This run uses the ASAP7 PDK with modified .lib files. The gates' delay, capacitance and power values were changed, so the results differ from those of the original ASAP7. The other PDK files (.lef, .gds, wire RC) are unchanged.

--- src/rtl/softplus_pwl_unit.sv ---
`default_nettype none
// ============================================================================
//  Module   : softplus_pwl_unit
//  Brief    : Streaming piecewise softplus, y = relu(x) + off(x), in signed
//             fixed point. off(x) comes from runtime-programmable positive
//             and negative segment tables. The pipeline has valid/ready flow
//             control and saturates the output.
//             Build option SOFTPLUS_LERP_EN: linear interpolation inside a
//             segment. This adds stage S2b, so latency is 4 instead of 3.
//  Revision : 1.0  initial release
// ============================================================================
module softplus_pwl_unit #(
    parameter int DATA_W = 16,
    parameter int FRAC_W = 8,
    parameter int NSEG   = 6
) (
    input  logic                        clk,
    input  logic                        rst,
    input  logic                        in_valid,
    output logic                        in_ready,
    input  logic [DATA_W-1:0]           in_x,
    output logic                        out_valid,
    input  logic                        out_ready,
    output logic [DATA_W-1:0]           out_y,
    input  logic                        cfg_we,
    input  logic [$clog2(2*NSEG)-1:0]   cfg_addr,
    input  logic [DATA_W-1:0]           cfg_data
);

    localparam int c_KW = DATA_W - FRAC_W;
    localparam int c_IW = $clog2(NSEG);
    localparam int c_AW = $clog2(2*NSEG);
    localparam logic [DATA_W:0] c_MAX = {2'b00, {(DATA_W-1){1'b1}}};

    // Reset defaults; indices past the last listed entry repeat it
    function automatic logic [DATA_W-1:0] tp_default(input int j);
        case (j)
            0:       return DATA_W'(16'h004d);
            1:       return DATA_W'(16'h0037);
            2:       return DATA_W'(16'h001f);
            3:       return DATA_W'(16'h0010);
            4:       return DATA_W'(16'h000b);
            default: return DATA_W'(16'h0009);
        endcase
    endfunction

    function automatic logic [DATA_W-1:0] tn_default(input int j);
        case (j)
            0:       return DATA_W'(16'h004d);
            1:       return DATA_W'(16'h0037);
            2:       return DATA_W'(16'h001f);
            3:       return DATA_W'(16'h000f);
            4:       return DATA_W'(16'h0007);
            default: return DATA_W'(16'h0002);
        endcase
    endfunction

    logic [DATA_W-1:0] r_tp [NSEG];
    logic [DATA_W-1:0] r_tn [NSEG];

    // The whole pipe freezes while the output is waiting on downstream
    logic w_stall;
    logic w_adv;
    assign w_stall   = out_valid & ~out_ready;
    assign w_adv     = ~w_stall;
    assign in_ready  = ~w_stall;

    // Table storage: reset reload, registered writes, out-of-range addresses ignored
    always_ff @(posedge clk) begin
        if (rst) begin
            for (int j = 0; j < NSEG; j++) begin
                r_tp[j] <= tp_default(j);
                r_tn[j] <= tn_default(j);
            end
        end else if (cfg_we) begin
            for (int j = 0; j < NSEG; j++) begin
                if (cfg_addr == c_AW'(j))        r_tp[j] <= cfg_data;
                if (cfg_addr == c_AW'(j + NSEG)) r_tn[j] <= cfg_data;
            end
        end
    end

    // ---------------- S1: segment index ----------------
    // For negative x, -k-1 equals ~k, so one magnitude path serves both halves.
    logic [c_KW-1:0] w_k;
    logic            w_neg;
    logic [c_KW-1:0] w_mag;
    logic            w_clamp;
    logic [c_IW-1:0] w_idx;

    assign w_k     = in_x[DATA_W-1:FRAC_W];
    assign w_neg   = in_x[DATA_W-1];
    assign w_mag   = w_neg ? ~w_k : w_k;
    assign w_clamp = 32'(w_mag) > 32'(NSEG - 1);
    assign w_idx   = w_clamp ? c_IW'(NSEG - 1) : w_mag[c_IW-1:0];

    logic              r_v1;
    logic [DATA_W-1:0] r_x1;
    logic              r_neg1;
    logic [c_IW-1:0]   r_idx1;
`ifdef SOFTPLUS_LERP_EN
    logic [FRAC_W-1:0] r_f1;
`endif

    // Stage 1 register: capture sample and its segment index
    always_ff @(posedge clk) begin
        if (rst) begin
            r_v1   <= 1'b0;
            r_x1   <= '0;
            r_neg1 <= 1'b0;
            r_idx1 <= '0;
`ifdef SOFTPLUS_LERP_EN
            r_f1   <= '0;
`endif
        end else if (w_adv) begin
            r_v1   <= in_valid;
            r_x1   <= in_x;
            r_neg1 <= w_neg;
            r_idx1 <= w_idx;
`ifdef SOFTPLUS_LERP_EN
            // Beyond the last segment the fraction carries no meaning
            r_f1   <= w_clamp ? '0 : in_x[FRAC_W-1:0];
`endif
        end
    end

    // Signals feeding the add/saturate stage
    logic              w_v_pre;
    logic [DATA_W-1:0] w_x_pre;
    logic [DATA_W-1:0] w_off_pre;

`ifdef SOFTPLUS_LERP_EN
    // ---------------- S2: base and neighbour lookup ----------------
    logic [DATA_W-1:0] w_base;
    logic [DATA_W-1:0] w_nbr;

    assign w_base = r_neg1 ? r_tn[r_idx1] : r_tp[r_idx1];
    // Positive side uses the next entry, and the top entry is its own neighbour.
    // Negative side reaches toward zero, and index 0 borrows Tp[0].
    assign w_nbr  = r_neg1
                  ? ((r_idx1 == '0) ? r_tp[0] : r_tn[r_idx1 - c_IW'(1)])
                  : ((r_idx1 == c_IW'(NSEG - 1)) ? r_tp[NSEG-1] : r_tp[r_idx1 + c_IW'(1)]);

    logic              r_v2;
    logic [DATA_W-1:0] r_x2;
    logic [DATA_W-1:0] r_base2;
    logic [DATA_W-1:0] r_nbr2;
    logic [FRAC_W-1:0] r_f2;

    // Stage 2 register: table values for the interpolation
    always_ff @(posedge clk) begin
        if (rst) begin
            r_v2    <= 1'b0;
            r_x2    <= '0;
            r_base2 <= '0;
            r_nbr2  <= '0;
            r_f2    <= '0;
        end else if (w_adv) begin
            r_v2    <= r_v1;
            r_x2    <= r_x1;
            r_base2 <= w_base;
            r_nbr2  <= w_nbr;
            r_f2    <= r_f1;
        end
    end

    // ---------------- S2b: interpolate ----------------
    localparam int c_PW = DATA_W + FRAC_W + 1;
    logic [DATA_W:0]          w_diff;
    logic [c_PW-1:0]          w_dext;
    logic [c_PW-1:0]          w_fext;
    logic signed [c_PW-1:0]   w_prod;
    logic [DATA_W-1:0]        w_delta;

    assign w_diff  = {r_nbr2[DATA_W-1], r_nbr2} - {r_base2[DATA_W-1], r_base2};
    assign w_dext  = {{FRAC_W{w_diff[DATA_W]}}, w_diff};
    assign w_fext  = {{(DATA_W+1){1'b0}}, r_f2};
    assign w_prod  = $signed(w_dext) * $signed(w_fext);
    assign w_delta = DATA_W'(w_prod >>> FRAC_W);

    logic              r_v2b;
    logic [DATA_W-1:0] r_x2b;
    logic [DATA_W-1:0] r_off2b;

    // Stage 2b register: interpolated offset
    always_ff @(posedge clk) begin
        if (rst) begin
            r_v2b   <= 1'b0;
            r_x2b   <= '0;
            r_off2b <= '0;
        end else if (w_adv) begin
            r_v2b   <= r_v2;
            r_x2b   <= r_x2;
            r_off2b <= r_base2 + w_delta;
        end
    end

    assign w_v_pre   = r_v2b;
    assign w_x_pre   = r_x2b;
    assign w_off_pre = r_off2b;
`else
    // ---------------- S2: step lookup ----------------
    logic              r_v2;
    logic [DATA_W-1:0] r_x2;
    logic [DATA_W-1:0] r_off2;

    // Stage 2 register: table entry for the sample's segment
    always_ff @(posedge clk) begin
        if (rst) begin
            r_v2   <= 1'b0;
            r_x2   <= '0;
            r_off2 <= '0;
        end else if (w_adv) begin
            r_v2   <= r_v1;
            r_x2   <= r_x1;
            r_off2 <= r_neg1 ? r_tn[r_idx1] : r_tp[r_idx1];
        end
    end

    assign w_v_pre   = r_v2;
    assign w_x_pre   = r_x2;
    assign w_off_pre = r_off2;
`endif

    // ---------------- S3: add and saturate ----------------
    logic [DATA_W-1:0] w_relu;
    logic [DATA_W:0]   w_sum;
    logic [DATA_W-1:0] w_y;

    assign w_relu = w_x_pre[DATA_W-1] ? '0 : w_x_pre;
    assign w_sum  = {1'b0, w_relu} + {1'b0, w_off_pre};
    assign w_y    = (w_sum > c_MAX) ? c_MAX[DATA_W-1:0] : w_sum[DATA_W-1:0];

    logic              r_v3;
    logic [DATA_W-1:0] r_y3;

    // Output register: held while the downstream stalls
    always_ff @(posedge clk) begin
        if (rst) begin
            r_v3 <= 1'b0;
            r_y3 <= '0;
        end else if (w_adv) begin
            r_v3 <= w_v_pre;
            r_y3 <= w_y;
        end
    end

    assign out_valid = r_v3;
    assign out_y     = r_y3;

endmodule
`default_nettype wire

--- config.mk ---
export PLATFORM = asap7
export DESIGN_NAME = softplus_pwl_unit
export DESIGN_NICKNAME = d
export VERILOG_FILES = /design/src/rtl/softplus_pwl_unit.sv
export SDC_FILE = /design/constraint.sdc
export NUM_CORES = 1
export LEC_CHECK = 0
export BUFFER_PORTS_ARGS = -buffer_cell BUFx3_ASAP7_75t_R
export CELL_PAD_IN_SITES_DETAIL_PLACEMENT = 0
export CELL_PAD_IN_SITES_GLOBAL_PLACEMENT = 1
export CORE_MARGIN = 1.2
export CORE_UTILIZATION = 40
export CORNER = TC
export DETAILED_ROUTE_END_ITERATION = 12
export GPL_ROUTABILITY_DRIVEN = 0
export PLACE_DENSITY_LB_ADDON = 0.1
export SYNTH_ARGS = -nofsm -noshare
export SYNTH_HDL_FRONTEND = slang
export SYNTH_SLANG_ARGS = --single-unit
export TC_NLDM_LIB_FILES = /design/modified/asap7sc7p5t_AO_RVT_TT_nldm_211120.lib /design/modified/asap7sc7p5t_INVBUF_RVT_TT_nldm_220122.lib /design/modified/asap7sc7p5t_OA_RVT_TT_nldm_211120.lib /design/modified/asap7sc7p5t_SIMPLE_RVT_TT_nldm_211120.lib /design/modified/asap7sc7p5t_SEQ_RVT_TT_nldm_220123.lib
--- constraint.sdc ---
# times in ps, capacitances in fF
create_clock -name clk -period 988 [get_ports clk]
set_clock_uncertainty 10 [all_clocks]
set_input_delay 197.6 -clock clk [delete_from_list [all_inputs] [get_ports clk]]
set_output_delay 197.6 -clock clk [all_outputs]
set_load 5 [all_outputs]
--- asap7_excerpts/config.mk ---
# From asap7/config.mk (excerpt)
# A value set with ?= is a default, which the design's own settings replace.
export DONT_USE_CELLS          = *x1p*_ASAP7* *xp*_ASAP7*
export DONT_USE_CELLS          += SDF* ICG*
export PLACE_DENSITY ?= 0.60
export MIN_ROUTING_LAYER       ?= M2
export MIN_CLK_ROUTING_LAYER   ?= M4
export MAX_ROUTING_LAYER       ?= M7
--- asap7_excerpts/tech.lef ---
# From asap7/lef/asap7_tech_1x_201209.lef (excerpt)
LAYER M2
  TYPE ROUTING ;
  DIRECTION HORIZONTAL ;
  WIDTH 0.018 ;
  PITCH 0.045 0.036 ;
END M2
LAYER M3
  TYPE ROUTING ;
  DIRECTION VERTICAL ;
  PITCH 0.036 ;
  WIDTH 0.018 ;
END M3
LAYER M4
  TYPE ROUTING ;
  DIRECTION HORIZONTAL ;
  PITCH 0.048 ;
  WIDTH 0.024 ;
END M4
LAYER M5
  TYPE ROUTING ;
  DIRECTION VERTICAL ;
  PITCH 0.048 ;
  WIDTH 0.024 ;
END M5
LAYER M6
  TYPE ROUTING ;
  DIRECTION HORIZONTAL ;
  PITCH 0.064 ;
  WIDTH 0.032 ;
END M6
LAYER M7
  TYPE ROUTING ;
  DIRECTION VERTICAL ;
  PITCH 0.064 ;
  WIDTH 0.032 ;
  TYPE ROUTING ;
  DIRECTION VERTICAL ;
END M7
# From asap7/lef/asap7sc7p5t_28_R_1x_220121a.lef (excerpt)
SITE asap7sc7p5t
  CLASS CORE ;
  SIZE 0.054 BY 0.270 ;
END asap7sc7p5t
--- asap7_excerpts/setRC.tcl ---
# From asap7/setRC.tcl (excerpt)
# kohm/um and fF/um, for estimates until the routed wires are extracted.
set_layer_rc -layer M2 -resistance 4.62311E-02 -capacitance 1.84542E-01
set_layer_rc -layer M3 -resistance 3.63251E-02 -capacitance 1.53955E-01
set_layer_rc -layer M4 -resistance 2.03083E-02 -capacitance 1.89434E-01
set_layer_rc -layer M5 -resistance 1.93005E-02 -capacitance 1.71593E-01
set_layer_rc -layer M6 -resistance 1.18619E-02 -capacitance 1.76146E-01
set_layer_rc -layer M7 -resistance 1.25311E-02 -capacitance 1.47030E-01
set_wire_rc -signal -resistance 3.23151E-02 -capacitance 1.73323E-01
set_wire_rc -clock -resistance 5.13971E-02 -capacitance 1.44549E-01
--- asap7_excerpts/modified/cells.lib ---
/* modified .lib (not the original values) */
/* An excerpt, not the whole library; the values are the modified ones that the flow read. Cells:
   for some kinds of gate, the type with the most total area after synthesis of the first run. It
   also covers part of the worst setup path after synthesis of the first run. Delay tables are given
   for some arcs of that path, cut to the rows and columns near its slews and loads. Further tables
   are examples, with their first few index points only. All files have the units and conditions of
   the first. Everything else is left out. */
/* /design/modified/asap7sc7p5t_AO_RVT_TT_nldm_211120.lib (modified) */
library (asap7sc7p5t_AO_RVT_TT_nldm_211120) {
  delay_model : table_lookup;
  capacitive_load_unit (1,ff);
  leakage_power_unit : "1pW";
  time_unit : "1ps";
  voltage_unit : "1V";
  input_threshold_pct_fall : 50;
  input_threshold_pct_rise : 50;
  nom_voltage : 0.7;
  output_threshold_pct_fall : 50;
  output_threshold_pct_rise : 50;
  slew_lower_threshold_pct_fall : 10;
  slew_lower_threshold_pct_rise : 10;
  slew_upper_threshold_pct_fall : 90;
  slew_upper_threshold_pct_rise : 90;
  lu_table_template (delay_template_7x7_x1) {
    variable_1 : input_net_transition;
    variable_2 : total_output_net_capacitance;
  }
  cell (AO21x1_ASAP7_75t_R) {
    area : 0.08748;
    leakage_power () {
      value : 207.479;
    }
    pin (Y) {
      direction : output;
      function : "(A1 * A2) + (B)";
      timing () {
        related_pin : "A1";
        timing_sense : positive_unate;
        timing_type : combinational;
        cell_rise (delay_template_7x7_x1) {
          index_1 ("5, 10, 20");
          index_2 ("0.72, 1.44, 2.88");
          values ( \
            "20.0259, 23.9565, 31.0987", \
            "21.3566, 25.2852, 32.421", \
            "23.8008, 27.7337, 34.8839" \
          );
        }
      }
    }
    pin (A1) {
      direction : input;
      capacitance : 0.389217;
    }
    pin (A2) {
      direction : input;
      capacitance : 0.399014;
    }
    pin (B) {
      direction : input;
      capacitance : 0.399516;
    }
  }
}
/* /design/modified/asap7sc7p5t_INVBUF_RVT_TT_nldm_220122.lib (modified) */
library (asap7sc7p5t_INVBUF_RVT_TT_nldm_211120) {
  lu_table_template (delay_template_7x7_x1) {
    variable_1 : input_net_transition;
    variable_2 : total_output_net_capacitance;
  }
  power_lut_template (power_template_7x7_x1) {
    variable_1 : input_transition_time;
    variable_2 : total_output_net_capacitance;
  }
  cell (BUFx2_ASAP7_75t_R) {
    area : 0.0729;
    leakage_power () {
      value : 152.797;
    }
    pin (Y) {
      direction : output;
      function : "A";
      timing () {
        related_pin : "A";
        timing_sense : positive_unate;
        timing_type : combinational;
        cell_rise (delay_template_7x7_x1) {
          index_1 ("20, 40");
          index_2 ("5.76, 11.52");
          values ( \
            "23.9667, 32.7103", \
            "28.2134, 36.9944" \
          );
        }
      }
      internal_power () {
        related_pin : "A";
        rise_power (power_template_7x7_x1) {
          index_1 ("5, 10");
          index_2 ("1.44, 2.88, 5.76");
          values ( \
            "0.271117, 0.284082, 0.29579", \
            "0.265431, 0.27732, 0.290578" \
          );
        }
      }
    }
    pin (A) {
      direction : input;
      capacitance : 0.427423;
    }
  }
  cell (INVx1_ASAP7_75t_R) {
    area : 0.04374;
    leakage_power () {
      value : 54.2283;
    }
    pin (Y) {
      direction : output;
      function : "!A";
      timing () {
        related_pin : "A";
        timing_sense : negative_unate;
        timing_type : combinational;
        cell_rise (delay_template_7x7_x1) {
          index_1 ("20, 40");
          index_2 ("2.88, 5.76, 11.52");
          values ( \
            "15.8735, 24.3431, 41.2814", \
            "21.1771, 29.9714, 46.8847" \
          );
        }
      }
    }
    pin (A) {
      direction : input;
      capacitance : 0.502142;
    }
  }
}
/* /design/modified/asap7sc7p5t_OA_RVT_TT_nldm_211120.lib (modified) */
library (asap7sc7p5t_OA_RVT_TT_nldm_211120) {
  lu_table_template (delay_template_7x7_x1) {
    variable_1 : input_net_transition;
    variable_2 : total_output_net_capacitance;
  }
  power_lut_template (power_template_7x7_x1) {
    variable_1 : input_transition_time;
    variable_2 : total_output_net_capacitance;
  }
  cell (OA21x2_ASAP7_75t_R) {
    area : 0.10206;
    leakage_power () {
      value : 364.535;
    }
    pin (Y) {
      direction : output;
      function : "(A1 * B) + (A2 * B)";
      timing () {
        related_pin : "A1";
        timing_sense : positive_unate;
        timing_type : combinational;
        cell_rise (delay_template_7x7_x1) {
          index_1 ("5, 10");
          index_2 ("1.44, 2.88");
          values ( \
            "17.459, 20.5115", \
            "18.7178, 21.7683" \
          );
        }
      }
      internal_power () {
        related_pin : "B";
        when : "(!A1 * A2)";
        rise_power (power_template_7x7_x1) {
          index_1 ("5, 10, 20");
          index_2 ("1.44, 2.88");
          values ( \
            "0.260881, 0.273488", \
            "0.255319, 0.267546", \
            "0.249034, 0.254694" \
          );
        }
      }
    }
    pin (A1) {
      direction : input;
      capacitance : 0.454841;
    }
    pin (A2) {
      direction : input;
      capacitance : 0.479611;
    }
    pin (B) {
      direction : input;
      capacitance : 0.469576;
    }
  }
}
/* /design/modified/asap7sc7p5t_SIMPLE_RVT_TT_nldm_211120.lib (modified) */
library (asap7sc7p5t_SIMPLE_RVT_TT_nldm_211120) {
  lu_table_template (delay_template_7x7_x1) {
    variable_1 : input_net_transition;
    variable_2 : total_output_net_capacitance;
  }
  cell (AND2x2_ASAP7_75t_R) {
    area : 0.08748;
    leakage_power () {
      value : 205.207;
    }
    pin (Y) {
      direction : output;
      function : "(A * B)";
      timing () {
        related_pin : "A";
        timing_sense : positive_unate;
        timing_type : combinational;
        cell_rise (delay_template_7x7_x1) {
          index_1 ("5, 10, 20");
          index_2 ("1.44, 2.88, 5.76");
          values ( \
            "16.0897, 19.0566, 24.2114", \
            "17.0927, 20.0506, 25.2252", \
            "19.0042, 21.9571, 27.1185" \
          );
        }
      }
    }
    pin (A) {
      direction : input;
      capacitance : 0.318995;
    }
    pin (B) {
      direction : input;
      capacitance : 0.347373;
    }
  }
  cell (MAJx2_ASAP7_75t_R) {
    area : 0.13122;
    leakage_power () {
      value : 407.047;
    }
    pin (Y) {
      direction : output;
      function : "(A * B) + (A * C) + (B * C)";
      timing () {
        related_pin : "A";
        timing_sense : positive_unate;
        timing_type : combinational;
        cell_rise (delay_template_7x7_x1) {
          index_1 ("5, 10, 20");
          index_2 ("1.44, 2.88, 5.76");
          values ( \
            "18.5355, 21.8246, 27.4092", \
            "19.7973, 23.0798, 28.6641", \
            "22.564, 25.8337, 31.4174" \
          );
        }
      }
    }
    pin (A) {
      direction : input;
      capacitance : 0.394428;
    }
    pin (B) {
      direction : input;
      capacitance : 0.744289;
    }
    pin (C) {
      direction : input;
      capacitance : 0.632947;
    }
  }
  cell (NAND2x1_ASAP7_75t_R) {
    area : 0.08748;
    leakage_power () {
      value : 153.276;
    }
    pin (Y) {
      direction : output;
      function : "(!A) + (!B)";
      timing () {
        related_pin : "A";
        timing_sense : negative_unate;
        timing_type : combinational;
        cell_rise (delay_template_7x7_x1) {
          index_1 ("5, 10");
          index_2 ("0.72, 1.44");
          values ( \
            "10.6884, 13.7415", \
            "12.4553, 15.6086" \
          );
        }
      }
    }
    pin (A) {
      direction : input;
      capacitance : 0.821852;
    }
    pin (B) {
      direction : input;
      capacitance : 0.821975;
    }
  }
  cell (NOR2x1_ASAP7_75t_R) {
    area : 0.08748;
    leakage_power () {
      value : 83.7041;
    }
    pin (Y) {
      direction : output;
      function : "(!A * !B)";
      timing () {
        related_pin : "B";
        timing_sense : negative_unate;
        timing_type : combinational;
        cell_fall (delay_template_7x7_x1) {
          index_1 ("5, 10, 20");
          index_2 ("1.44, 2.88");
          values ( \
            "11.424, 16.9118", \
            "13.273, 18.9115", \
            "17.0592, 22.847" \
          );
        }
      }
    }
    pin (A) {
      direction : input;
      capacitance : 0.680925;
    }
    pin (B) {
      direction : input;
      capacitance : 0.691682;
    }
  }
  cell (OR3x1_ASAP7_75t_R) {
    area : 0.08748;
    leakage_power () {
      value : 215.355;
    }
    pin (Y) {
      direction : output;
      function : "(A) + (B) + (C)";
      timing () {
        related_pin : "A";
        timing_sense : positive_unate;
        timing_type : combinational;
        cell_rise (delay_template_7x7_x1) {
          index_1 ("5, 10");
          index_2 ("0.72, 1.44");
          values ( \
            "16.2317, 19.9653", \
            "18.2761, 22.0026" \
          );
        }
      }
    }
    pin (A) {
      direction : input;
      capacitance : 0.414056;
    }
    pin (B) {
      direction : input;
      capacitance : 0.387143;
    }
    pin (C) {
      direction : input;
      capacitance : 0.387344;
    }
  }
  cell (TIELOx1_ASAP7_75t_R) {
    area : 0.04374;
    leakage_power () {
      value : 3.32774;
    }
    pin (L) {
      direction : output;
      function : "0";
    }
  }
  cell (XNOR2x2_ASAP7_75t_R) {
    area : 0.16038;
    leakage_power () {
      value : 421.036;
    }
    pin (Y) {
      direction : output;
      function : "(A * B) + (!A * !B)";
      timing () {
        related_pin : "A";
        timing_sense : positive_unate;
        timing_type : combinational;
        when : "B";
        cell_rise (delay_template_7x7_x1) {
          index_1 ("5, 10");
          index_2 ("1.44, 2.88, 5.76");
          values ( \
            "14.3002, 16.7136, 20.8581", \
            "15.0542, 17.4673, 21.6126" \
          );
        }
      }
    }
    pin (A) {
      direction : input;
      capacitance : 0.962928;
    }
    pin (B) {
      direction : input;
      capacitance : 0.930945;
    }
  }
}
/* /design/modified/asap7sc7p5t_SEQ_RVT_TT_nldm_220123.lib (modified) */
library (asap7sc7p5t_SEQ_RVT_TT_nldm_220123) {
  lu_table_template (delay_template_7x7) {
    variable_1 : input_net_transition;
    variable_2 : total_output_net_capacitance;
  }
  power_lut_template (passive_power_template_7x1) {
    variable_1 : input_transition_time;
  }
  cell (DFFHQNx1_ASAP7_75t_R) {
    area : 0.2916;
    leakage_power () {
      value : 445.69;
    }
    pin (QN) {
      direction : output;
      function : "IQN";
      timing () {
        related_pin : "CLK";
        timing_sense : non_unate;
        timing_type : rising_edge;
        cell_rise (delay_template_7x7) {
          index_1 ("5, 10, 20");
          index_2 ("0.72, 1.44, 2.88");
          values ( \
            "50.6364, 55.8992, 64.4705", \
            "52.5002, 57.7689, 66.342", \
            "56.0192, 61.2894, 69.8615" \
          );
        }
      }
    }
    pin (CLK) {
      direction : input;
      capacitance : 0.469989;
      internal_power () {
        when : "(!D * !QN)";
        fall_power (passive_power_template_7x1) {
          index_1 ("5, 10, 20");
          values ( \
            "0.522192, 0.519069, 0.5137" \
          );
        }
      }
    }
    pin (D) {
      direction : input;
      capacitance : 0.553234;
    }
    ff (IQN,IQNN) {
      clocked_on : "CLK";
      next_state : "!D";
    }
  }
}
# results with the modified .lib
# Word-level counts from Yosys, hierarchy flattened
# Memory sizes are Yosys's and may differ from the RTL's. A register that Yosys moved wholly into a read port is not among the register bits.
# Cells that the tools add are included.
[classes] addsub=1 n_lt_le_gt_ge=2 n_eq_ne=11 muxes=71 n_bitwise=16 reduce_logical=1
[ops] operator="two-way mux 16 bit" n=14
[ops] operator="two-way mux 1 bit" n=50
[ops] operator="adder 15 x 16 -> 17 bit" n=1
[ops] operator="greater-than comparator 17 x 15 -> 1 bit (second input constant)" n=1
[ops] operator="== test 4 x 3 -> 1 bit (second input constant)" n=4
[ops] operator="== test 4 bit (second input constant)" n=4
[ops] operator="two-way mux 15 bit" n=1
[ops] operator="two-way mux 3 bit" n=5
[ops] operator="OR 1 bit" n=12
[ops] operator="== test 4 x 2 -> 1 bit (second input constant)" n=2
[ops] operator="greater-than comparator 8 x 3 -> 1 bit (second input constant)" n=1
[ops] operator="two-way mux 8 bit" n=1
[ops] operator="NOT 8 bit" n=1
[ops] operator="== test 4 x 1 -> 1 bit (second input constant)" n=1
[ops] operator="zero test 4 bit" n=1
[ops] operator="NOT 1 bit" n=2
[ops] operator="bitwise AND 1 bit" n=1
[totals] reg_bits=71 mem_bits_rw=192 in_bits=41 mem_count=2
[mem_list] memory="r_tn" depth=6 width=16 read_ports=1 rd_ports_with_merged_regs=1 write_ports=6 line_no="59" source="logic [DATA_W-1:0] r_tn [NSEG];"
[mem_list] memory="r_tp" depth=6 width=16 read_ports=1 rd_ports_with_merged_regs=1 write_ports=6 line_no="58" source="logic [DATA_W-1:0] r_tp [NSEG];"

# Logic depth before layout (Yosys ltp)
# Gate-level depths: netlist of the first run.
[depth] depth_word=6 mapped_depth=14 mapped_depth_nobuf=11

# Worst setup path before layout of the first run
# No wires, ideal clock.
[synth_path] kind="input-to-output" start="input out_ready" end="output in_ready" arrival_ps=268.3 t_required_ps=780.4 slack_ps=512.1 path_stages=3 path_buffers=1 cell_sequence="NOR2x1 INVx1 BUFx2"
[synth_via] elab_chain_len=3
[synth_rtl] item="start, declared" line_no="23" source="input logic out_ready,"
[synth_rtl] item="NOT 1 bit" line_no="64" source="assign w_stall = out_valid & ~out_ready;"
[synth_rtl] item="bitwise AND 1 bit" line_no="64"
[synth_rtl] item="NOT 1 bit" line_no="66" source="assign in_ready = ~w_stall;"
[synth_rtl] item="end, declared" line_no="20" source="output logic in_ready,"
# No other way between the ends.

# Use of the excerpt's cells after synthesis of the first run
[synth_cells_by_type] lib_cell="DFFHQNx1" n=264 total_area_um2=76.982
[synth_cells_by_type] lib_cell="OA21x2" n=235 total_area_um2=23.984
[synth_cells_by_type] lib_cell="BUFx2" n=179 total_area_um2=13.049
[synth_cells_by_type] lib_cell="AO21x1" n=135 total_area_um2=11.810
[synth_cells_by_type] lib_cell="AND2x2" n=79 total_area_um2=6.911
[synth_cells_by_type] lib_cell="OR3x1" n=71 total_area_um2=6.211
[synth_cells_by_type] lib_cell="INVx1" n=112 total_area_um2=4.899
[synth_cells_by_type] lib_cell="NAND2x1" n=55 total_area_um2=4.811
[synth_cells_by_type] lib_cell="XNOR2x2" n=24 total_area_um2=3.849
[synth_cells_by_type] lib_cell="NOR2x1" n=32 total_area_um2=2.799
[synth_cells_by_type] lib_cell="MAJx2" n=8 total_area_um2=1.050
[synth_cells_by_type] lib_cell="TIELOx1" n=1 total_area_um2=0.044
[synth_cells_by_type] lib_cell="other types (23)" n=375 total_area_um2=44.382
[synth_cells_by_type] lib_cell="all cells" n=1570 total_area_um2=200.781

# Worst setup path after synthesis of the first run, arc by arc
# No wires, ideal clock.
[synth_path_start] kind="input-to-output" port_arrival_ps=197.6
[synth_path_arcs] lib_cell="NOR2x1" pins="B to Y" edges="rise to fall" in_slew_ps=0.0 load_fF=2.51 arc_delay_ps=13.5 out_arrival_ps=211.1
[synth_path_arcs] lib_cell="INVx1" pins="A to Y" edges="fall to rise" in_slew_ps=28.5 load_fF=5.07 arc_delay_ps=24.7 out_arrival_ps=235.8
[synth_path_arcs] lib_cell="BUFx2" pins="A to Y" edges="rise to rise" in_slew_ps=36.6 load_fF=9.06 arc_delay_ps=32.5 out_arrival_ps=268.3
[synth_path_end] arrival_ps=268.3 t_required_ps=780.4 slack_ps=512.1

# results with the modified .lib
==> results of run 1 <==
## power groups by stage
stage / logic, W / registers [W] / clock network, W
after floorplan: 0.000112 / 0.000320 / 0
after global placement: 0.000123 / 0.000324 / 0
after detailed placement: 0.000123 / 0.000324 / 0
after CTS: 0.000123 / 0.000318 / 0.000378
after global routing: 0.000128 / 0.000318 / 0.000388
final: 0.000123 / 0.000317 / 0.000373
## cell usage in the layout (no fill, tap or decap), drive strengths merged
cell type and n:
AO221 9, AOI21 3, AO21 135, OA211 95, AOI22 1, OA222 1, OAI21 153, XOR2 9
NOR2 32, AO22 3, NAND2 55, AO32 4, OR4 4, AND2 79, AND3 12, OR3 71
BUF 102, MAJ 8, OA22 1, TIELO 1, OR2 40, XNOR2 24, FA 1, OR5 2
AND4 10, INV 125, OA21 235, AOI221 15, AOI211 2, OA33 3, DFFHQN 264, AND5 3
## sequential cells by signal (all words and copies together), names as in the netlist, 3 cells and up, named ones only
| register | cells |
|---|---|
| r_tn | 96 |
| r_x1 | 16 |
| r_idx1 | 3 |
| r_off2 | 16 |
| out_y | 15 |
| r_x2 | 16 |
| r_tp | 96 |
## Yosys cell counts, drive strengths merged, types with 12 or more instances
cell type,number,area share
AND2,79,0.034
AND3,12,0.0052
AO21,135,0.059
AOI221,15,0.015
BUF,182,0.067
DFFHQN,264,0.38
INV,113,0.025
NAND2,55,0.024
NOR2,32,0.014
OA21,235,0.12
OA211,95,0.055
OAI21,153,0.089
OR2,40,0.017
OR3,71,0.031
XNOR2,24,0.019
## final cells by class
cell class | count | area [sq um]
clock buffers | 24 | 7.32
clock inverters | 12 | 0.933
fillers | 2446 | 288
inverters | 113 | 4.99
multi-input cells | 1010 | 105
flip-flops and latches | 264 | 77.0
well taps | 164 | 4.78
tie cells | 1 | 0.0437
repair buffers | 78 | 6.95
## worst max-delay path, delay by kind of cell
kind            cells  cell delay [ps]
compound gates      1               17
buf+inv             3               98
simple gates        1               76
## logic make-up (layout without fill, tap and decap cells)
family                     after synthesis  after routing  share of synthesized area
adders and majority gates                9              9                    0.00625
buffers and inverters                  295            227                     0.0914
xor gates and xnor gates                33             33                     0.0264
and+or+nand+nor                        308            308                      0.136
other                                    1              1                   0.000218
DFF                                    264            264                      0.383
AOI/OAI and AO/OA                      660            660                      0.356
## layer usage
layer	global-route usage	routed length, um
M6	0	0
M2	0.218	2030
M3	0.175	2170
M5	0.0158	99
M7	0	0
M4	0.0105	209
## how the worst max path moves through the flow
| stage | slack [ps] | start | endpoint | depth (start not counted) |
|---|---|---|---|---|
| 2_1_floorplan | 512 | out_ready | in_ready | 3 |
| 3_3_place_gp | 420 | out_ready | out_y[2]$_SDFFE_PP0N_ | 9 |
| 3_5_place_dp | 408 | out_ready | out_y[12]$_SDFFE_PP0N_ | 9 |
| 4_1_cts | 457 | out_ready | in_ready | 5 |
| 5_1_grt | 458 | out_ready | out_y[7]$_SDFFE_PP0N_ | 9 |
| 6_report | 469 | rst | r_tn[2][4]$_SDFFCE_PN1P_ | 5 |
## per-stage QoR
stage                util  std cells
floorplan               -       1570
global placement    0.402       1630
detailed placement  0.402       1630
CTS                 0.419       1666
global route        0.419       1666
finish              0.419       1666
==> results.md, run 1 <==
- Status: complete, but fails checks
- Failing checks: slew limit
- Largest net degree at the start of global routing: 119
- Worst hold margin: between 40 and 50 ps
- R2r worst-path depth: 8
- Critical R2R Launch: r_x2[15]$_SDFFE_PP0N_
- Switching Fraction: 0.219
- # H-tree levels: 1
- R2R Setup Slk: 543 ps
- Nets: 1,530
- Post-CTS Hold Buffers: 0
- GRT overflow: 0
- Crit path DAT: around 560 ps
- Placed Area: 199 sq um
- Core area: between 400 and 500 sq um
- Gr usage total: 0.0867
- Final setup vio count: 0
- CP required: between 1000 and 1500 ps
- Sequential Power Share: 0.390
- Worst rel slew slack: -0.0553
- Final WL: roughly 4500 um
- Pwr per Cell Area: ~3900 nW/um^2
- CTS Buf Count: 20
- Final slew viol count: 42
- Clock share of power: 0.459
- Area grow syn2layout: 3.31%
- Reg-to-Reg End: out_y[12]$_SDFFE_PP0N_
- Iter 0 DRT Violations: 355
- Die W: roughly 25 um
- Setup CP Type: input port to flop
- Drt drc: 0
- Die Ht: approximately 25 um
- Clock transition at path regs: around 11 ps
- Leakage: between 300 and 400 nW
- PostCTS Resize Cnt: 0
- Cell Int Power: between 0.0006 and 0.0007 W
- Mapped Cells: 1,570
- FFs w/ async S/R, synth: 0
- Cell mode on critical path: BUFx6f
- I/O Buffers: between 50 and 60
- Most used flip-flop cell after synthesis: DFFHQNx1
- Setup TNS: 0 ps
- DR vias/cell: roughly 8.0
- CTS Sinks: approximately 260
- Design area: 207 sq um
- Crit. End Element: flop
- Io pins: approximately 60
- WL/cell: roughly 2.7 um
- Origin of the worst min-delay path: r_v2$_SDFFE_PP0N_
- Worst path slowest cell: OR3x1
- Hold Crit Depth: 1
- Synth warn: 5
- Final setup margin: between 400 and 500 ps
- First-pass DRT Iterations: 3
- CP Max Fanout: around 120
- Final Hold Fails: 0
- Hold Crit Class: flop to flop
- Maximum clock rate: roughly 1.9 GHz
- RSZ-0062 raised after global routing: no
- First-pass GRT wire length: between 6000 and 7000 um
- Vias: 13,300
- Buffer count from post-CTS setup fixing: 0
- Hold Path Sink: out_valid$_SDFFE_PP0N_
- Number of global-route vias before repair: around 12,000
- Syn Nets: around 1,600
- N_diodes: 0
- Total chip power: 0.000813 W
- Placed wire-length estimate: about 2700 um
- Worst VDD drop: about 1.6 mV
- Fraction of layout instances using a drive strength above 1: 0.406
- Post-synthesis sequential area ratio: 0.383
- #FFs+latches synth: roughly 260
- Switch Pwr: between 0.00015 and 0.0002 W
- Max-Cap Viols: 0
- Count of cell types in the netlist: 35
- Logic gate share of total power: 0.151
- Min Tclk post-route: a little over 500 ps
- Routed Antenna Nets: 0
- Post-Syn Area: roughly 200 sq um
- Clk Latency, worst-skew pair: roughly 64 ps
- CP startpoint kind: input port
- Core Rows: 82
- Clock Path Buffers: 3
- Pre-CTS setup slack: 408 ps
- CTS tree: done
- Initial Utilization: 0.406
- Worst stage delay on the critical path: 76 ps
- Tcrit/Tclk final: 0.525
- Post-Syn Area per Cell: ~0.13 sq um
- CTS Root Cell: BUFx8
- Critical path cell sequence: BUFx4, BUFx6f, BUFx6f, OR3x1, OA21x2
- Die area: approximately 600 sq um
- Worst-Margin Slew: 338 ps
Power figures use the tool's default switching activity.
==> run 2, diff against run 1 <==
- clock period: 988 -> 430 ps (I/O delays scaled with it)
# results with the modified .lib
==> run 2 against run 1 <==
Net effect: via count up 0.78%; power grew 130%; critical path depth increased by 5; worst hold slack got worse by 15 ps; critical endpoint is now out_y[12]$_SDFFE_PP0N_; largest cell class unchanged; the flow now finishes without violations; sequential cell count is the same; utilization increased by 0.43 points; routed wire length increased by 1.6%; clock power increased by 140%; count of clock-buffer cells in the layout increased by 2; sequential share of layout area decreased by 0.37 points; highest routed layer unchanged.
==> results.md, run 2 (synthesis results as in run 1) <==
- Status: finished clean (was complete, but fails checks)
- Post-CTS Hold Buffers: 0 (unchanged)
- Buffer count from post-CTS setup fixing: 0 (unchanged)
- Worst stage delay on the critical path: 61 ps (was 76 ps)
- Die W: 24.8 um (unchanged)
- PostCTS Resize Cnt: 0 (unchanged)
- Leakage: 377 nW (was 373 nW)
- Worst path slowest cell: DFFHQNx1 (was OR3x1)
- Fraction of layout instances using a drive strength above 1: 0.412 (was 0.406)
- WL/cell: 2.73 um (was 2.71 um)
- Hold Crit Class: input port to flop (was flop to flop)
- Crit path DAT: 417 ps (was 564 ps)
- # H-tree levels: 1 (unchanged)
- Clock transition at path regs: 11 ps (about the same)
- Final setup vio count: 0 (unchanged)
- Nets: 1,545 (was 1,530)
- Worst VDD drop: 3.66 mV (was 1.60 mV)
- Die area: 615 sq um (unchanged)
- Worst rel slew slack: 0.280 (was -0.0553)
- RSZ-0062 raised after global routing: no (unchanged)
- R2r worst-path depth: 10 (was 8)
- Worst hold margin: 33.1 ps (was 48.4 ps)
- Final Hold Fails: 0 (unchanged)
- CP required: 469 ps (was 1033 ps)
- Initial Utilization: 0.406 (unchanged)
- Final WL: 4580 um (was 4510 um)
- Setup TNS: 0 ps (unchanged)
- CTS tree: done (unchanged)
- Number of global-route vias before repair: 12,000 (was 11,900)
- GRT overflow: 0 (unchanged)
- Gr usage total: 0.0884 (was 0.0867)
- Leading cell types in the layout, fill and taps excluded: 262 x DFFHQNx1, 235 x OA21x2, 153 x OAI21x1 (unchanged)
- Core Rows: 82 (unchanged)
- CP Max Fanout: 40 (was 118)
- Vias: 13,500 (was 13,300)
- Drt drc: 0 (unchanged)
- Area grow syn2layout: 4.36% (was 3.31%)
- Critical path cell sequence: BUFx3, INVx4, AO21x1, AO221x1, OR2x2, OA211x2, OA211x2, AOI211x1, BUFx3, AOI221x1 (was BUFx4, BUFx6f, BUFx6f, OR3x1, OA21x2)
- Clk Latency, worst-skew pair: 65 ps (was 64 ps)
- Reg-to-Reg End: out_y[12]$_SDFFE_PP0N_ (unchanged)
- Largest net degree at the start of global routing: 104 (was 119)
- Pwr per Cell Area: 9100 nW/um^2 (was 3920 nW/um^2)
- Clock Path Buffers: 3 (unchanged)
- Min Tclk post-route: 378 ps
- Maximum clock rate: 2.65 GHz
- Iter 0 DRT Violations: 258 (was 355)
- Hold Crit Depth: 2 (was 1)
- CP startpoint kind: flop (was input port)
- Setup crit start: r_x2[15]$_SDFFE_PP0N_ (was rst)
- Die Ht: 24.8 um (unchanged)
- CTS Root Cell: BUFx8 (unchanged)
- CTS Buf Count: 20 (unchanged)
- Max-Cap Viols: 0 (unchanged)
- R2R Setup Slk: 52 ps (was 543 ps)
- Tcrit/Tclk final: 0.879
- Placed wire-length estimate: 2840 um (was 2740 um)
- First-pass DRT Iterations: 4 (was 3)
- Commonest non-fill, non-tap cell in the layout: DFFHQNx1 (unchanged)
- DR vias/cell: 8.00 (was 8.01)
- Crit. End Element: flop (unchanged)
- Worst-Margin Slew: 230 ps (was 338 ps)
- Biggest regs: r_tn (96), r_tp (96) (unchanged)
- I/O Buffers: 57 (unchanged)
- Routed Antenna Nets: 0 (unchanged)
- Worst setup path endpoint: out_y[12]$_SDFFE_PP0N_ (was r_tn[2][4]$_SDFFCE_PN1P_)
- N_diodes: 0 (unchanged)
- Final slew viol count: 0 (was 42)
- Io pins: 59 (unchanged)
- First-pass GRT wire length: 6920 um (was 6830 um)
- Core area: 495 sq um (unchanged)
- Critical R2R Launch: r_x2[15]$_SDFFE_PP0N_ (unchanged)
- Setup CP Type: flop to flop (was input port to flop)
- CTS Sinks: 264 (unchanged)
==> run 2: worst min-delay path by stage <==
stage,from,endpoint
floorplan,r_v2$_SDFFE_PP0N_,out_valid$_SDFFE_PP0N_
global placement,r_v2$_SDFFE_PP0N_,out_valid$_SDFFE_PP0N_
detailed placement,r_v2$_SDFFE_PP0N_,out_valid$_SDFFE_PP0N_
CTS,cfg_data[13],r_tn[1][13]$_SDFFCE_PN0P_
global route,in_x[3],r_x1[3]$_SDFFE_PP0N_
finish,cfg_data[10],r_tn[0][10]$_SDFFCE_PN0P_
==> run 2: stage by stage <==
| step | setup WS [ps] | power (W) | area, sq um | std cells | util |
|---|---|---|---|---|---|
| after global placement | 61.9 | 0.00103 | 201 | 1645 | 0.406 |
| after floorplan | 15.5 | 0.000993 | 201 | 1570 | - |
| after detailed placement | 58.1 | 0.00103 | 201 | 1645 | 0.406 |
| after CTS | 51.3 | 0.00192 | 210 | 1681 | 0.423 |
| after global routing | 32.1 | 0.00195 | 210 | 1681 | 0.423 |
| final | 52.2 | 0.00191 | 210 | 1681 | 0.423 |
==> run 2: metal layers <==
metal | wire length, um | part of all wire | GRT usage | vias to the layer above
M7 | 0 | 0 | 0 | -
M6 | 0 | 0 | 0 | 0
M5 | 98 | 0.021 | 0.0144 | 0
M4 | 242 | 0.053 | 0.0139 | 66
M3 | 2270 | 0.50 | 0.184 | 463
M2 | 1970 | 0.43 | 0.215 | 7669
M1 | - | - | - | 5253
==> run 2: worst max-delay path, delay by kind of cell, from the launching register on <==
family                 cells  cell delay [ps]
and+or+nand+nor            1               32
buffers and inverters      3               82
DFF                        1               61
AOI/OAI and AO/OA          6              171
==> run 2: report_power, final <==
group | total [W] | internal [W] | switching (W)
Clock | 0.000895 | 0.000613 | 0.000282
Sequential | 0.000728 | 0.000705 | 0.0000237
Combinational | 0.000285 | 0.000175 | 0.000109
Total | 0.00191 | 0.00149 | 0.000414
==> run 2: cell type report <==
cell class                 count  area (sq um)
timing repair buffer          93          8.50
inverter                     113          4.99
tie                            1        0.0437
multi-input combinational   1010           105
tap                          164          4.78
sequential                   264          77.0
clock inverter                10          1.09
fill                        2421           285
clock buffer                  26          7.73
==> run 3, diff against run 2 <==
- BUFFER_PORTS_ARGS: -buffer_cell BUFx3_ASAP7_75t_R -> unset
- DONT_BUFFER_PORTS: unset -> 1
# results with the modified .lib
==> run 3 against run 2 <==
Net effect: the flow now finishes with violations (slew limit); global-route usage barely moved; cell count down 3.2%; setup slack better by 0.44 ps; clock power decreased by 3.9%; register-to-register slack gained 2 ps; combinational power shrank 13%; highest routed layer unchanged.
==> results.md, run 3 (synthesis results as in run 1) <==
- Status: complete, but fails checks (was finished clean)
- Failing checks: slew limit
- CP startpoint kind: input port (was flop)
- Maximum clock rate: 2.65 GHz (about the same)
- Die W: 24.8 um (unchanged)
- Worst rel slew slack: -0.0633 (was 0.280)
- Setup TNS: 0 ps (unchanged)
- Reg-to-Reg End: out_y[0]$_SDFFE_PP0N_ (was out_y[12]$_SDFFE_PP0N_)
- Commonest non-fill, non-tap cell in the layout: DFFHQNx1 (unchanged)
- Placed wire-length estimate: 2870 um (was 2840 um)
- Biggest regs: r_tn (96), r_tp (96) (unchanged)
- First-pass DRT Iterations: 4 (unchanged)
- R2R Setup Slk: 54 ps (was 52 ps)
- Initial Utilization: 0.406 (unchanged)
- DR vias/cell: 8.16 (was 8.00)
- Min Tclk post-route: 377 ps (was 378 ps)
- Worst VDD drop: 3.74 mV (was 3.66 mV)
- Clock transition at path regs: 10 ps (was 11 ps)
- Hold Crit Class: input port to flop (unchanged)
- N_diodes: 0 (unchanged)
- CP Max Fanout: 155 (was 40)
- Final slew viol count: 31 (was 0)
- Buffer count from post-CTS setup fixing: 0 (unchanged)
- FF/Latch Area: 77.0 sq um (unchanged)
- FILL cells: 2,440 (was 2,421)
- Clock Path Buffers: 3 (unchanged)
- Die area: 615 sq um (unchanged)
- Setup crit start: rst (was r_x2[15]$_SDFFE_PP0N_)
- Vias: 13,300 (was 13,500)
- Largest net degree at the start of global routing: 226 (was 104)
- Setup CP Type: input port to flop (was flop to flop)
- Gr usage total: 0.0887 (was 0.0884)
- # H-tree levels: 1 (unchanged)
- CTS Root Cell: BUFx8 (unchanged)
- Pwr per Cell Area: 8960 nW/um^2 (was 9100 nW/um^2)
- Area grow syn2layout: 2.09% (was 4.36%)
- Crit. End Element: flop (unchanged)
- R2r worst-path depth: 9 (was 10)
- First-pass GRT wire length: 6920 um (about the same)
- CP required: 467 ps (was 469 ps)
- Multi-input gate area: 105 sq um (unchanged)
- Die Ht: 24.8 um (unchanged)
- Nets: 1,492 (was 1,545)
- WL/cell: 2.83 um (was 2.73 um)
- Crit path DAT: 414 ps (was 417 ps)
- Number of global-route vias before repair: 11,900 (was 12,000)
- Final WL: 4610 um (was 4580 um)
- Leading cell types in the layout, fill and taps excluded: 262 x DFFHQNx1, 235 x OA21x2, 153 x OAI21x1 (unchanged)
- Total chip power: 0.00184 W (was 0.00191 W)
- Clk Latency, worst-skew pair: 66 ps (was 65 ps)
- RSZ-0062 raised after global routing: no (unchanged)
- Post-CTS Hold Buffers: 0 (unchanged)
- Routed Antenna Nets: 0 (unchanged)
- Final Hold Fails: 0 (unchanged)
- Core Rows: 82 (unchanged)
- Leakage: 371 nW (was 377 nW)
- Drt drc: 0 (unchanged)
- Final setup vio count: 0 (unchanged)
- Max-Cap Viols: 0 (unchanged)
- Worst-Margin Slew: 340 ps (was 230 ps)
- Core area: 495 sq um (unchanged)
- GRT overflow: 0 (unchanged)
- Worst setup path endpoint: r_tn[4][15]$_SDFFCE_PN0P_ (was out_y[12]$_SDFFE_PP0N_)
- Io pins: 59 (unchanged)
- CTS Buf Count: 20 (unchanged)
- Iter 0 DRT Violations: 325 (was 258)
- Fraction of layout instances using a drive strength above 1: 0.389 (was 0.412)
- I/O Buffers: 0 (was 57)
- CTS tree: done (unchanged)
- Tcrit/Tclk final: 0.878 (was 0.879)
- Critical R2R Launch: r_x2[15]$_SDFFE_PP0N_ (unchanged)
- PostCTS Resize Cnt: 0 (unchanged)
- CTS Sinks: 264 (unchanged)
[run 3: layout make-up]
class / instances / share of cell area
multi-input combinational: 1010 / 0.514
sequential: 264 / 0.376
clock buffer: 27 / 0.0370
inverter: 113 / 0.0244
tap: 164 / 0.0233
timing repair buffer: 40 / 0.0213
clock inverter: 8 / 0.00384
tie: 1 / 0.000213
[run 3: layer usage]
| layer | global-route usage | vias to the layer above | routed length (um) |
|---|---|---|---|
| M1 | - | 5146 | - |
| M2 | 0.212 | 7630 | 1950 |
| M3 | 0.184 | 431 | 2280 |
| M4 | 0.0172 | 76 | 252 |
| M5 | 0.0158 | 0 | 122 |
| M6 | 0 | 0 | 0 |
| M7 | 0 | - | 0 |
[run 3: critical path, cell delays in order]
cell and delay [ps]:
BUFx24 46, INVx1 25, NAND2x1 15, OR3x1 39
OR3x1 68, BUFx3 34, OAI21x1 8, OA21x2 21
[run 3: power by group]
part | switching (W) | internal (W)
sequential | 0.0000240 | 0.000705
combinational | 0.0000946 | 0.000153
clock | 0.000270 | 0.000590
total | 0.000389 | 0.00145
[run 3: how the worst min path moves through the flow]
stage	startpoint	to	slack, ps	cells past startpoint
final	cfg_data[10]	r_tn[0][10]$_SDFFCE_PN0P_	15	1
after global routing	cfg_data[13]	r_tn[3][13]$_SDFFCE_PN0P_	10	1
after CTS	cfg_data[10]	r_tn[1][10]$_SDFFCE_PN0P_	9	1
after detailed placement	r_v2$_SDFFE_PP0N_	out_valid$_SDFFE_PP0N_	50	1
after global placement	r_v2$_SDFFE_PP0N_	out_valid$_SDFFE_PP0N_	50	1
after floorplan	r_v2$_SDFFE_PP0N_	out_valid$_SDFFE_PP0N_	47	1
[run 3: stage by stage]
step	worst slack [ps]	cell area [sq um]	utilization	hold WS [ps]	cells
2_1_floorplan	15.5	201	-	47.1	1570
3_3_place_gp	64.4	196	0.396	50.1	1591
3_5_place_dp	54.1	196	0.396	49.6	1591
4_1_cts	53.3	205	0.413	8.75	1626
5_1_grt	41.4	205	0.414	9.93	1627
6_report	52.7	205	0.414	15.0	1627
